===== config.mk =====
export PLATFORM = asap7
export DESIGN_NAME = mem_req_initiator
export DESIGN_NICKNAME = d
export VERILOG_FILES = /design/src/rtl/mem_pkg.sv /design/src/rtl/mem_resp_fifo.sv /design/src/rtl/mem_req_initiator.sv
export SDC_FILE = /design/constraint.sdc
export NUM_CORES = 1
export LEC_CHECK = 0
export BUFFER_PORTS_ARGS = -buffer_cell BUFx2_ASAP7_75t_R
export CORE_MARGIN = 0.5
export CORE_UTILIZATION = 45
export CORNER = TC
export DETAILED_ROUTE_END_ITERATION = 8
export GPL_TIMING_DRIVEN = 0
export PLACE_DENSITY = 0.7
export SLEW_MARGIN = 20
export SYNTH_ARGS = -nofsm -noshare
export SYNTH_HDL_FRONTEND = slang
export SYNTH_HIERARCHICAL = 1
export SYNTH_MINIMUM_KEEP_SIZE = 0
export SYNTH_SLANG_ARGS = --single-unit
export TNS_END_PERCENT = 5

===== constraint.sdc =====
# times in ps, capacitances in fF
create_clock -name clock -period 558 [get_ports clock]
set_input_delay 27.9 -clock clock [delete_from_list [all_inputs] [get_ports clock]]
set_output_delay 27.9 -clock clock [all_outputs]
set_load 1 [all_outputs]

===== src/rtl/mem_pkg.sv =====
// Shared types, defaults and pointer helper for the block-memory request initiator.
package mem_pkg;

  localparam int READ_LATENCY_DEF = 2;
  localparam int ADDR_W_DEF       = 32;
  localparam int DATA_W_DEF       = 32;

  typedef struct packed {
    logic                  we;
    logic [ADDR_W_DEF-1:0] addr;
    logic [DATA_W_DEF-1:0] wdata;
  } mem_req_t;

  typedef struct packed {
    logic [DATA_W_DEF-1:0] rdata;
    logic                  is_write;
  } resp_t;

  // Pointer increment that wraps at an arbitrary (not only power-of-two) depth.
  function automatic int unsigned wrap_inc(input int unsigned ptr, input int unsigned depth);
    return (ptr == depth - 32'd1) ? 32'd0 : ptr + 32'd1;
  endfunction

endpackage


===== src/rtl/mem_resp_fifo.sv =====
// First-word-fall-through response FIFO; pointers wrap modulo DEPTH so any depth works.
module mem_resp_fifo
  import mem_pkg::*;
#(
  parameter  int DEPTH = 4,
  parameter  int W     = 32,
  localparam int CNT_W = $clog2(DEPTH + 1),
  localparam int PTR_W = (DEPTH > 1) ? $clog2(DEPTH) : 1
) (
  input  logic             clk_i,
  input  logic             rst_i,
  input  logic             push_i,
  input  logic [W-1:0]     wdata_i,
  input  logic             pop_i,
  output logic [W-1:0]     rdata_o,
  output logic             full_o,
  output logic             empty_o,
  output logic [CNT_W-1:0] count_o
);

  logic [W-1:0]     mem_q [DEPTH];
  logic [PTR_W-1:0] wr_ptr_q, wr_ptr_d;
  logic [PTR_W-1:0] rd_ptr_q, rd_ptr_d;
  logic [CNT_W-1:0] count_q, count_d;
  logic             do_push_s, do_pop_s;

  assign empty_o   = (count_q == '0);
  assign full_o    = (count_q == CNT_W'(DEPTH));
  assign count_o   = count_q;
  assign rdata_o   = mem_q[rd_ptr_q];
  assign do_pop_s  = pop_i && !empty_o;
  // A push into a full FIFO is accepted only when the same cycle frees a slot.
  assign do_push_s = push_i && (!full_o || do_pop_s);

  always_comb begin
    wr_ptr_d = do_push_s ? PTR_W'(wrap_inc(32'(wr_ptr_q), 32'(DEPTH))) : wr_ptr_q;
    rd_ptr_d = do_pop_s  ? PTR_W'(wrap_inc(32'(rd_ptr_q), 32'(DEPTH))) : rd_ptr_q;
    case ({do_push_s, do_pop_s})
      2'b10:   count_d = count_q + CNT_W'(1);
      2'b01:   count_d = count_q - CNT_W'(1);
      default: count_d = count_q;
    endcase
  end

  always_ff @(posedge clk_i) begin
    if (rst_i) begin
      wr_ptr_q <= '0;
      rd_ptr_q <= '0;
      count_q  <= '0;
    end else begin
      wr_ptr_q <= wr_ptr_d;
      rd_ptr_q <= rd_ptr_d;
      count_q  <= count_d;
    end
  end

  always_ff @(posedge clk_i) begin
    if (do_push_s) begin
      mem_q[wr_ptr_q] <= wdata_i;
    end
  end

endmodule


===== src/rtl/mem_req_initiator.sv =====
// Valid/ready to block-memory port initiator with latency tracking and credit-protected response FIFO.
// Optional MEM_INIT_WRITE_ACK_EN: stores also return an ordered ack (rdata '0, resp_is_write=1).
module mem_req_initiator
  import mem_pkg::*;
#(
  parameter int ADDR_W       = 32,
  parameter int DATA_W       = 32,
  parameter int READ_LATENCY = READ_LATENCY_DEF,
  parameter int RESP_DEPTH   = 4
) (
  input  logic              clock,
  input  logic              rst,
  input  logic              req_valid,
  output logic              req_ready,
  input  logic              req_we,
  input  logic [ADDR_W-1:0] req_addr,
  input  logic [DATA_W-1:0] req_wdata,
  output logic              resp_valid,
  input  logic              resp_ready,
  output logic [DATA_W-1:0] resp_rdata,
  output logic [ADDR_W-1:0] mem_addr,
  output logic [DATA_W-1:0] mem_din,
  output logic              mem_en,
  output logic              mem_we,
  input  logic [DATA_W-1:0] mem_dout,
  output logic              idle
`ifdef MEM_INIT_WRITE_ACK_EN
  ,
  output logic              resp_is_write
`endif
);

  localparam int CNT_W = $clog2(RESP_DEPTH + 1);
  // The issue cycle is the first latency stage, so only READ_LATENCY-1 stages are registered.
  localparam int SR_W  = (READ_LATENCY > 1) ? READ_LATENCY - 1 : 1;
`ifdef MEM_INIT_WRITE_ACK_EN
  localparam int FIFO_W = DATA_W + 1;
`else
  localparam int FIFO_W = DATA_W;
`endif

  logic              issue_s, resp_issue_s, exit_s;
  logic [SR_W-1:0]   lat_sr_q, lat_sr_d;
  logic [CNT_W-1:0]  inflight_q, inflight_d;
  logic [CNT_W-1:0]  fifo_count_s;
  logic [CNT_W:0]    used_s;
  logic              fifo_full_s, fifo_empty_s, fifo_pop_s;
  logic [FIFO_W-1:0] fifo_wdata_s, fifo_rdata_s;

  // Credits depend only on counters, never on the request itself.
  assign used_s    = {1'b0, inflight_q} + {1'b0, fifo_count_s};
  assign req_ready = !rst && !fifo_full_s && (used_s < (CNT_W + 1)'(RESP_DEPTH));

  assign issue_s  = req_valid && req_ready;
  assign mem_en   = issue_s;
  assign mem_we   = issue_s && req_we;
  assign mem_addr = req_addr;
  assign mem_din  = req_wdata;

`ifdef MEM_INIT_WRITE_ACK_EN
  logic [SR_W-1:0] wr_sr_q, wr_sr_d;
  logic            exit_wr_s;

  assign resp_issue_s = issue_s;
  assign exit_wr_s    = (READ_LATENCY == 1) ? req_we : wr_sr_q[SR_W-1];
  assign wr_sr_d      = (wr_sr_q << 1) | SR_W'(issue_s && req_we);
  assign fifo_wdata_s = {exit_wr_s, (exit_wr_s ? DATA_W'(0) : mem_dout)};
  assign resp_is_write = fifo_rdata_s[DATA_W];

  always_ff @(posedge clock) begin
    if (rst) begin
      wr_sr_q <= '0;
    end else begin
      wr_sr_q <= wr_sr_d;
    end
  end
`else
  assign resp_issue_s = issue_s && !req_we;
  assign fifo_wdata_s = mem_dout;
`endif

  assign exit_s     = (READ_LATENCY == 1) ? resp_issue_s : lat_sr_q[SR_W-1];
  assign lat_sr_d   = (lat_sr_q << 1) | SR_W'(resp_issue_s);
  assign inflight_d = inflight_q + CNT_W'(resp_issue_s) - CNT_W'(exit_s);

  always_ff @(posedge clock) begin
    if (rst) begin
      lat_sr_q   <= '0;
      inflight_q <= '0;
    end else begin
      lat_sr_q   <= lat_sr_d;
      inflight_q <= inflight_d;
    end
  end

  assign fifo_pop_s = resp_valid && resp_ready;

  mem_resp_fifo #(
    .DEPTH (RESP_DEPTH),
    .W     (FIFO_W)
  ) u_fifo (
    .clk_i   (clock),
    .rst_i   (rst),
    .push_i  (exit_s),
    .wdata_i (fifo_wdata_s),
    .pop_i   (fifo_pop_s),
    .rdata_o (fifo_rdata_s),
    .full_o  (fifo_full_s),
    .empty_o (fifo_empty_s),
    .count_o (fifo_count_s)
  );

  assign resp_valid = !fifo_empty_s;
  assign resp_rdata = fifo_rdata_s[DATA_W-1:0];
  assign idle       = (inflight_q == '0) && fifo_empty_s;

endmodule


==> out/metrics.csv, run 1 <==
metric,value,unit
worst-skew pair later-pin latency,84,ps
Final Util,56.41,%
die span in x,16.26,um
mapped cell area,104.7,um2
first-pass GRT wire length,3.763,mm
CTS tree,done,
number of distinct library cells after synthesis,28,
WL final,2.447,mm
final hold slack,4.138,ps
number of clock buffers inserted by TritonCTS,17,
Power Density,8375,mW/mm2
ANT cells,0,
Crit. End Element,register,
Die Area,264.2,um2
largest net degree at the start of global routing,17,
Cells after Synth,878,
drt via density,6.942,
Peak supply drop,2.406,mV
PortBufs,137,
asr flop ratio synth,0,%
total global routing overflow,0,
vias in the first global route,7825,
"Top FF cell, synth",DFFHQNx1,
area of the core,229.4,um2
RSZ-0062 raised after global routing,false,
combinational family with the most area after synthesis,compound AO/OA/AOI/OAI gates,
routed wl M3,1.149,mm
"antenna viol nets, final",0,
Initial Utilization,45.65,%
Max Cap Viol,0,
Placed Area,118.0,um2
initial detailed-routing violation count,129,
number of synthesized register bits,141,
setup_tns,0,ps
"commonest non-fill, non-tap cells in the layout","327 x BUFx2, 143 x AO21x1, 141 x DFFHQNx1",
Simple-Gate Fraction of Synth Area,15.48,%
drt pass-1 iters,4,
Fin. Hold Viols,0,
Post-Syn Nets,980,
fin nets,1211,
Slew Limit Fails,0,
Clock Sinks,141,
share of layout cells above drive strength 1,43.67,%
slew of the pin with the lowest slew margin,67.83,ps
DRC Markers,0,
Placed Cells incl. Taps,1127,
cells resized by post-CTS repair,0,
HPWL Detailed,1.700,mm
io pins,202,
yosys synthesis warning count,33,
Worst Path Required,637,ps
Worst Hold Class,in -> reg,
Crit Path Max Fanout,10,
XOR/XNOR Fraction of Synth Area,0.7657,%
die outline height,16.26,um
gp weighted congestion,0.5610,
Finished Layout Cells,1234,
"top cells by area, synth","DFFHQNx1 39%, AO21x1 12%, BUFx2 8.0%, AOI21x1 7.5%, INVx1 4.8%",
relative slew slack,78.80,%
Clock transition at path regs,16,ps
LEAKAGE,125.8,nW
"commonest non-fill, non-tap cell in the layout",BUFx2,
M4 WL post-DR,263,um
CTS root buf,BUFx4,
Max Clk Rate,2647,MHz
proportion of netlist area held by the largest area contributor,39.26,%
crit path DAT,457,ps
row cnt,56,
routed len/inst,1.983,um
setup violators final,0,
"Seq/Total Area, Yosys",39.26,%
wl on M2,950,um
"Design Area, Final",129.4,um2
fin crit share,67.69,%
CTS H-tree lvls,4,
CTS max path bufs,2,
DR vias,8566,
synthesized area per cell,0.1193,um2
reg2reg setup slack,180,ps
Compound-Gate Fraction of Synth Area,29.11,%
Total Routing Usage GR,11.23,%
critical path class,reg -> reg,
most area-hungry cell type in the Yosys netlist,DFFHQNx1,
Startpoint Class,register,
clk_skew,4.946,ps
post-route minimum period,377.7,ps
status,completed,
Synth-to-Final Area Change,23.58,%
adder-cell share of the synthesized area,0.1949,%
Setup Buffers After CTS,0,
[sequential cells by signal, indices dropped and copies added, names as in the netlist, named ones only]
signal,count
exit_s,1
inflight_q,3
u_fifo/count_o,3
u_fifo/mem_q,128
u_fifo/rd_ptr_q,2
u_fifo/wr_ptr_q,2
[worst paths after layout]
check,startpoint,endpoint,cells past startpoint
setup / recovery,u_fifo/count_o[2]$_SDFFE_PP0P_,u_fifo/wr_ptr_q[1]$_SDFFE_PP0P_,11
hold / removal,mem_dout[5],u_fifo/mem_q[2][5]$_DFFE_PP_,4
setup reg to reg,u_fifo/count_o[2]$_SDFFE_PP0P_,u_fifo/wr_ptr_q[1]$_SDFFE_PP0P_,11
hold reg to reg,u_fifo/mem_q[0][12]$_DFFE_PP_,u_fifo/mem_q[0][12]$_DFFE_PP_,2
[routing by layer]
metal / vias to the layer above / track usage (%) / part of all wire, %
M6: 0 / 0 / 0
M2: 4436 / 26.45 / 39
M3: 631 / 22.04 / 47
M5: 0 / 3.300 / 3.4
M7: - / 0 / 0
M1: 3355 / - / -
M4: 144 / 3.070 / 11
[Yosys cell counts (2+ instances only)]
library cell    n
OAI21x1         2
AND2x2          6
INVx1         116
NAND2x1        37
AND2x4          2
OR5x1           2
AO21x1        143
OA211x2        35
OR3x1           6
INVx2           3
BUFx2         115
AND3x1          9
AO21x2         21
XNOR2x2         4
DFFHQNx1      141
OA21x2         34
INVx3           2
BUFx6f          5
AOI21x1        67
OR4x1          36
NOR2x1         35
BUFx3          16
AND4x1         36
[stage by stage]
stage / power [mW] / setup WS, ps
floorplan: 0.6830 / 219.2
global placement: 0.7496 / 188.1
detailed placement: 0.7525 / 185.9
CTS: 1.086 / 185.1
global route: 1.114 / 163.1
finish: 1.084 / 180.3
[layout make-up]
type                            instances  area, um2
Fill cell                            1297      100.0
Multi-Input combinational cell        480      47.71
Sequential cell                       141      41.12
Timing Repair Buffer                  212      15.45
Buffer                                136      10.51
Inverter                              121      5.395
Clock buffer                           24      5.234
Tap cell                              112      3.266
Clock inverter                          8     0.7436
[where the power goes]
part           switching [mW]  internal, mW
Sequential             0.0517         0.423
Clock                   0.129         0.203
Combinational           0.106         0.170
Total                   0.287         0.797
[cell families after synthesis]
family,Yosys count
buffers and inverters,257
adders and majority gates,1
and+or+nand+nor,171
DFF,141
xor gates and xnor gates,5
AOI/OAI and AO/OA,303
[critical path, cell delays in order, from the launching register on]
cell	delay (ps)
DFFHQNx1	50
BUFx3	29
AND3x1	27
BUFx2	24
INVx1	12
AND2x2	28
INVx1	25
AND4x1	58
OR3x1	42
BUFx3	38
AOI21x1	14
BUFx2	20
[what timing repair did]
action | CTS | global route
endpoints found under the hold margin | 138 | 5
endpoints found under the setup margin | 0 | 0
hold buffers | 71 | 4
Power figures use the tool's default switching activity.
==> run 2: changes to the inputs <==
--- a/config.mk
+++ b/config.mk
@@ -11,7 +11,7 @@
 export CORNER = TC
 export DETAILED_ROUTE_END_ITERATION = 8
 export GPL_TIMING_DRIVEN = 0
-export PLACE_DENSITY = 0.7
+export PLACE_DENSITY = 0.73
 export SLEW_MARGIN = 20
 export SYNTH_ARGS = -nofsm -noshare
 export SYNTH_HDL_FRONTEND = slang
==> constraint.sdc (replaced) <==
# times in ps, capacitances in fF
create_clock -name clock -period 300 [get_ports clock]
set_input_delay 15 -clock clock [delete_from_list [all_inputs] [get_ports clock]]
set_output_delay 15 -clock clock [all_outputs]
set_load 1 [all_outputs]
==> run 2 against run 1 <==
The flow now finishes with violations (negative setup slack); final area increased by 3.9%; sequential share of layout area decreased by 1.2 points; sequential power increased by 86%; clock skew increased by 0.63 ps; first-iteration DRC count increased by 27%; maximum frequency increased by 15%; power increased by 87%; highest routed layer unchanged.
==> out/metrics.csv, run 2 (synthesis gave the netlist of run 1 again) <==
metric,value,unit
row cnt,56,
Clock transition at path regs,16,ps
drt pass-1 iters,4,
number of clock buffers inserted by TritonCTS,17,
"antenna viol nets, final",0,
gp weighted congestion,0.5660,
relative slew slack,79.59,%
Total Routing Usage GR,11.61,%
vias in the first global route,8127,
Biggest register,u_fifo/mem_q,
Placed Cells incl. Taps,1127,
"Worst Setup Slack, final",-29.65,ps
Die Area,264.2,um2
Finished Layout Cells,1272,
routed wl M3,1.225,mm
"commonest non-fill, non-tap cells in the layout","334 x BUFx2, 143 x AO21x1, 141 x DFFHQNx1",
WL final,2.473,mm
final hold slack,5.191,ps
power after layout,2.023,mW
io pins,202,
Crit. End Element,register,
DRC Markers,0,
"slowest stage delay, CP",55,ps
die outline height,16.26,um
Clock Sinks,141,
routed len/inst,1.944,um
max reg flops,128,
initial detailed-routing violation count,164,
CTS max path bufs,2,
Crit Path Max Fanout,4,
M4 WL post-DR,271,um
area of the core,229.4,um2
ANT cells,0,
violated checks,negative setup slack,
critical path class,reg -> reg,
Worst Path Required,382,ps
Startpoint Class,register,
"commonest non-fill, non-tap cell in the layout",BUFx2,
Peak supply drop,4.189,mV
PortBufs,137,
worst-skew pair later-pin latency,84,ps
CP Cell Sequence,BUFx6f > INVx4 > AND3x1 > OR4x1 > OR5x1 > NOR2x1 > FAx1 > XNOR2x2 > XNOR2x2 > AND2x2,
Synth-to-Final Area Change,28.44,%
HPWL Detailed,1.696,mm
CTS root buf,BUFx4,
crit path DAT,411,ps
slew of the pin with the lowest slew margin,65.30,ps
Max Clk Rate,3034,MHz
DR vias,8794,
post-route minimum period,329.6,ps
first-pass GRT wire length,3.921,mm
setup violators final,135,
total global routing overflow,0,
CTS H-tree lvls,4,
share of layout cells above drive strength 1,46.12,%
fin crit share,109.9,%
RSZ-0062 raised after global routing,true,
wl on M2,896,um
Placed Area,118.2,um2
status,"complete, but fails checks",
clk_skew,5.575,ps
die span in x,16.26,um
"most used cell, CP",XNOR2x2,
largest net degree at the start of global routing,17,
Max Cap Viol,0,
drt via density,6.914,
LEAKAGE,137.2,nW
Worst Hold Class,in -> reg,
Initial Utilization,45.65,%
"Design Area, Final",134.5,um2
fin nets,1250,
slowest CP cell,OR5x1,
Fin. Hold Viols,0,
CTS tree,done,
Power Density,15040,mW/mm2
setup_tns,-1597,ps
Slew Limit Fails,0,
==> run 2: area by class of cell <==
| cell class | count | area (um2) |
|---|---|---|
| fill | 1249 | 94.92 |
| multi-input combinational | 480 | 47.82 |
| sequential | 141 | 41.12 |
| timing repair buffer | 252 | 18.55 |
| buffer | 135 | 12.33 |
| clock buffer | 26 | 5.555 |
| inverter | 121 | 5.482 |
| tap | 112 | 3.266 |
| clock inverter | 5 | 0.3937 |
==> run 2: power by group <==
| part | internal [mW] | total [mW] | switching [mW] |
|---|---|---|---|
| Clock | 0.391 | 0.617 | 0.226 |
| Sequential | 0.787 | 0.883 | 0.0962 |
| Combinational | 0.323 | 0.522 | 0.199 |
==> run 2: what timing repair did <==
action	CTS	global route
endpoints found under the setup margin	165	165
hold buffers	106	0
setup buffers	6	1
gates cloned	2	0
pin swaps	5	3
resized for setup	55	13
hold endpoints to repair	140	0
==> run 2: final timing paths <==
kind	from	endpoint	slack (ps)	cells after the start
max	u_fifo/count_o[2]$_SDFFE_PP0P_	inflight_q[2]$_SDFF_PP0_	-30	10
min	mem_dout[25]	u_fifo/mem_q[0][25]$_DFFE_PP_	5	5
max reg2reg	u_fifo/count_o[2]$_SDFFE_PP0P_	inflight_q[2]$_SDFF_PP0_	-30	10
min reg2reg	u_fifo/rd_ptr_q[0]$_SDFFE_PP0P_	register	67	2
==> run 2: routing by layer <==
| layer | GRT usage, % | part of all wire, % |
|---|---|---|
| M2 | 26.85 | 36 |
| M3 | 23.60 | 50 |
| M4 | 2.951 | 11 |
| M5 | 3.069 | 3.3 |
| M6 | 0 | 0 |
| M7 | 0 | 0 |
==> run 2: through the flow <==
| stage | utilization, % | setup WS [ps] |
|---|---|---|
| 2_1_floorplan | - | -24.55 |
| 3_5_place_dp | 51.51 | -38.21 |
| 6_report | 58.63 | -29.65 |
| 3_3_place_gp | 51.51 | -37.05 |
| 4_1_cts | 58.41 | -32.30 |
| 5_1_grt | 58.63 | -38.80 |
==> run 2: critical path, delay by kind of cell (launching register included) <==
family | cells | cell delay, ps
DFF | 1 | 55
and+or+nand+nor | 5 | 152
xor gates and xnor gates | 2 | 69
adders and majority gates | 1 | 22
buffers and inverters | 2 | 28
==> run 3: changes to the inputs <==
--- a/config.mk
+++ b/config.mk
@@ -12,6 +12,7 @@
 export DETAILED_ROUTE_END_ITERATION = 8
 export GPL_TIMING_DRIVEN = 0
 export PLACE_DENSITY = 0.73
+export RECOVER_POWER = 50
 export SLEW_MARGIN = 20
 export SYNTH_ARGS = -nofsm -noshare
 export SYNTH_HDL_FRONTEND = slang
==> constraint.sdc (replaced) <==
# times in ps, capacitances in fF
create_clock -name clock -period 275 [get_ports clock]
set_input_delay 13.75 -clock clock [delete_from_list [all_inputs] [get_ports clock]]
set_output_delay 13.75 -clock clock [all_outputs]
set_load 1 [all_outputs]
==> run 3 against run 2 <==
The run still ends with negative setup slack unresolved; clock skew increased by 0.16 ps; clock power increased by 9.4%; wire length increased by 0.44%; combinational power increased by 9.4%; cell count increased by 0.47%; sequential share of layout area decreased by 0.32 points; clock-buffer cell count unchanged; utilization increased by 0.63 points; register-to-register slack got worse by 26 ps; worst hold slack got worse by 0.95 ps; die area unchanged; power increased by 9.2%; critical endpoint unchanged.
==> out/metrics.csv, run 3 (synthesis gave the netlist of run 1 again) <==
metric,value,unit
drt pass-1 iters,4,
Max Clk Rate,3025,MHz
CTS root buf,BUFx4,
vias in the first global route,8151,
Initial Utilization,45.65,%
Clock transition at path regs,16,ps
row cnt,56,
M4 WL post-DR,282,um
routed wl M3,1.225,mm
fin crit share,120.2,%
HPWL Detailed,1.696,mm
first-pass GRT wire length,3.922,mm
WL final,2.484,mm
total global routing overflow,0,
fin nets,1256,
die span in x,16.26,um
io pins,202,
Crit Path Max Fanout,4,
CP Capture Point,inflight_q[2]$_SDFF_PP0_,
Startpoint Class,register,
"commonest non-fill, non-tap cell in the layout",BUFx2,
final hold slack,4.244,ps
crit path DAT,413,ps
DR vias,8860,
wl on M2,897,um
worst-skew pair later-pin latency,84,ps
drt via density,6.933,
Die Area,264.2,um2
post-route minimum period,330.6,ps
DRC Markers,0,
"Worst Setup Slack, final",-55.57,ps
largest net degree at the start of global routing,17,
Critical R2R Launch,u_fifo/count_o[2]$_SDFFE_PP0P_,
Synth-to-Final Area Change,29.82,%
Total Routing Usage GR,11.61,%
LEAKAGE,141.2,nW
critical path class,reg -> reg,
top sig layer,M5,
routed len/inst,1.944,um
gp weighted congestion,0.5660,
violated checks,negative setup slack,
setup violators final,166,
relative slew slack,79.72,%
area of the core,229.4,um2
Crit. End Element,register,
die outline height,16.26,um
Worst Hold Class,in -> reg,
Worst Path Required,357,ps
r2r worst-path depth,10,
slew of the pin with the lowest slew margin,64.88,ps
Peak supply drop,4.602,mV
Clock Sinks,141,
share of layout cells above drive strength 1,46.40,%
CTS max path bufs,2,
Fin. Hold Viols,0,
CTS H-tree lvls,4,
Power Density,16250,mW/mm2
ANT cells,0,
"antenna viol nets, final",0,
max reg flops,128,
CTS tree,done,
Max Cap Viol,0,
PortBufs,137,
clk_skew,5.731,ps
Final Util,59.26,%
"commonest non-fill, non-tap cells in the layout","335 x BUFx2, 143 x AO21x1, 141 x DFFHQNx1",
Biggest register,u_fifo/mem_q,
Slew Limit Fails,0,
initial detailed-routing violation count,124,
reg2reg setup slack,-56,ps
origin of the worst setup path,u_fifo/count_o[2]$_SDFFE_PP0P_,
status,"complete, but fails checks",
number of clock buffers inserted by TritonCTS,17,
RR Endpoint,inflight_q[2]$_SDFF_PP0_,
Fillers,1235,
RSZ-0062 raised after global routing,true,
[run 3: changes by cell type in the layout (fill, tap and decap cells not counted), sizes merged]
cell  before  now
BUF      413  419
[run 3: repair_timing]
| item | in CTS | in global routing |
|---|---|---|
| setup buffers | 10 | 1 |
| pin swaps | 12 | 9 |
| hold buffers | 106 | 2 |
| gates resized for setup | 74 | 13 |
| cloned | 2 | 0 |
| hold endpoints to repair | 140 | 2 |
| setup endpoints to repair | 168 | 171 |
[run 3: stage by stage]
step	cell area, um2	TNS, ps	std cells	worst slack [ps]	power, mW
floorplan	104.9	-3439	878	-49.55	1.386
global placement	118.2	-6251	1127	-62.05	1.521
detailed placement	118.2	-6357	1127	-63.21	1.528
CTS	135.3	-5185	1275	-57.24	2.213
global route	136.0	-7115	1278	-64.08	2.272
finish	136.0	-5983	1278	-55.57	2.210
[run 3: routing by layer]
metal,track usage (%),up-vias
M3,23.58,678
M4,2.966,150
M6,0,0
M1,-,3444
M5,3.223,0
M7,0,-
M2,26.72,4588
[run 3: worst max-delay path, stage by stage, from the launching register on]
cell and delay, ps:
DFFHQNx1 56, BUFx6f 22, INVx4 7, AND3x1 17
OR4x1 43, OR5x1 55, NOR2x1 18, FAx1 22
XNOR2x2 35, XNOR2x2 34, AND2x2 19
[run 3: worst min-delay path by stage]
stage	depth (start not counted)	slack, ps	to	from
CTS	6	4	u_fifo/rd_ptr_q[0]$_SDFFE_PP0P_	resp_ready
detailed placement	2	40	u_fifo/count_o[1]$_SDFFE_PP0P_	rst
global route	5	0.3	u_fifo/mem_q[0][21]$_DFFE_PP_	mem_dout[21]
finish	5	4	u_fifo/mem_q[0][30]$_DFFE_PP_	mem_dout[30]
floorplan	1	8	u_fifo/count_o[1]$_SDFFE_PP0P_	rst
global placement	2	40	u_fifo/count_o[1]$_SDFFE_PP0P_	rst
[run 3: layout make-up]
type                    instances  area, um2  area share, %
clock inverters                 5     0.3937         0.2895
multi-input cells             480      47.98          35.29
inverters                     121      5.497          4.043
well taps                     112      3.266          2.402
plain buffers                 135      12.79          9.405
flip-flops and latches        141      41.12          30.24
repair buffers                258      19.36          14.24
clock buffers                  26      5.555          4.086
[run 3: report_power, final]
part | leakage [nW] | internal [mW] | switching (mW)
sequential | 31.4 | 0.859 | 0.105
clock | 8.77 | 0.427 | 0.248
combinational | 101 | 0.353 | 0.217
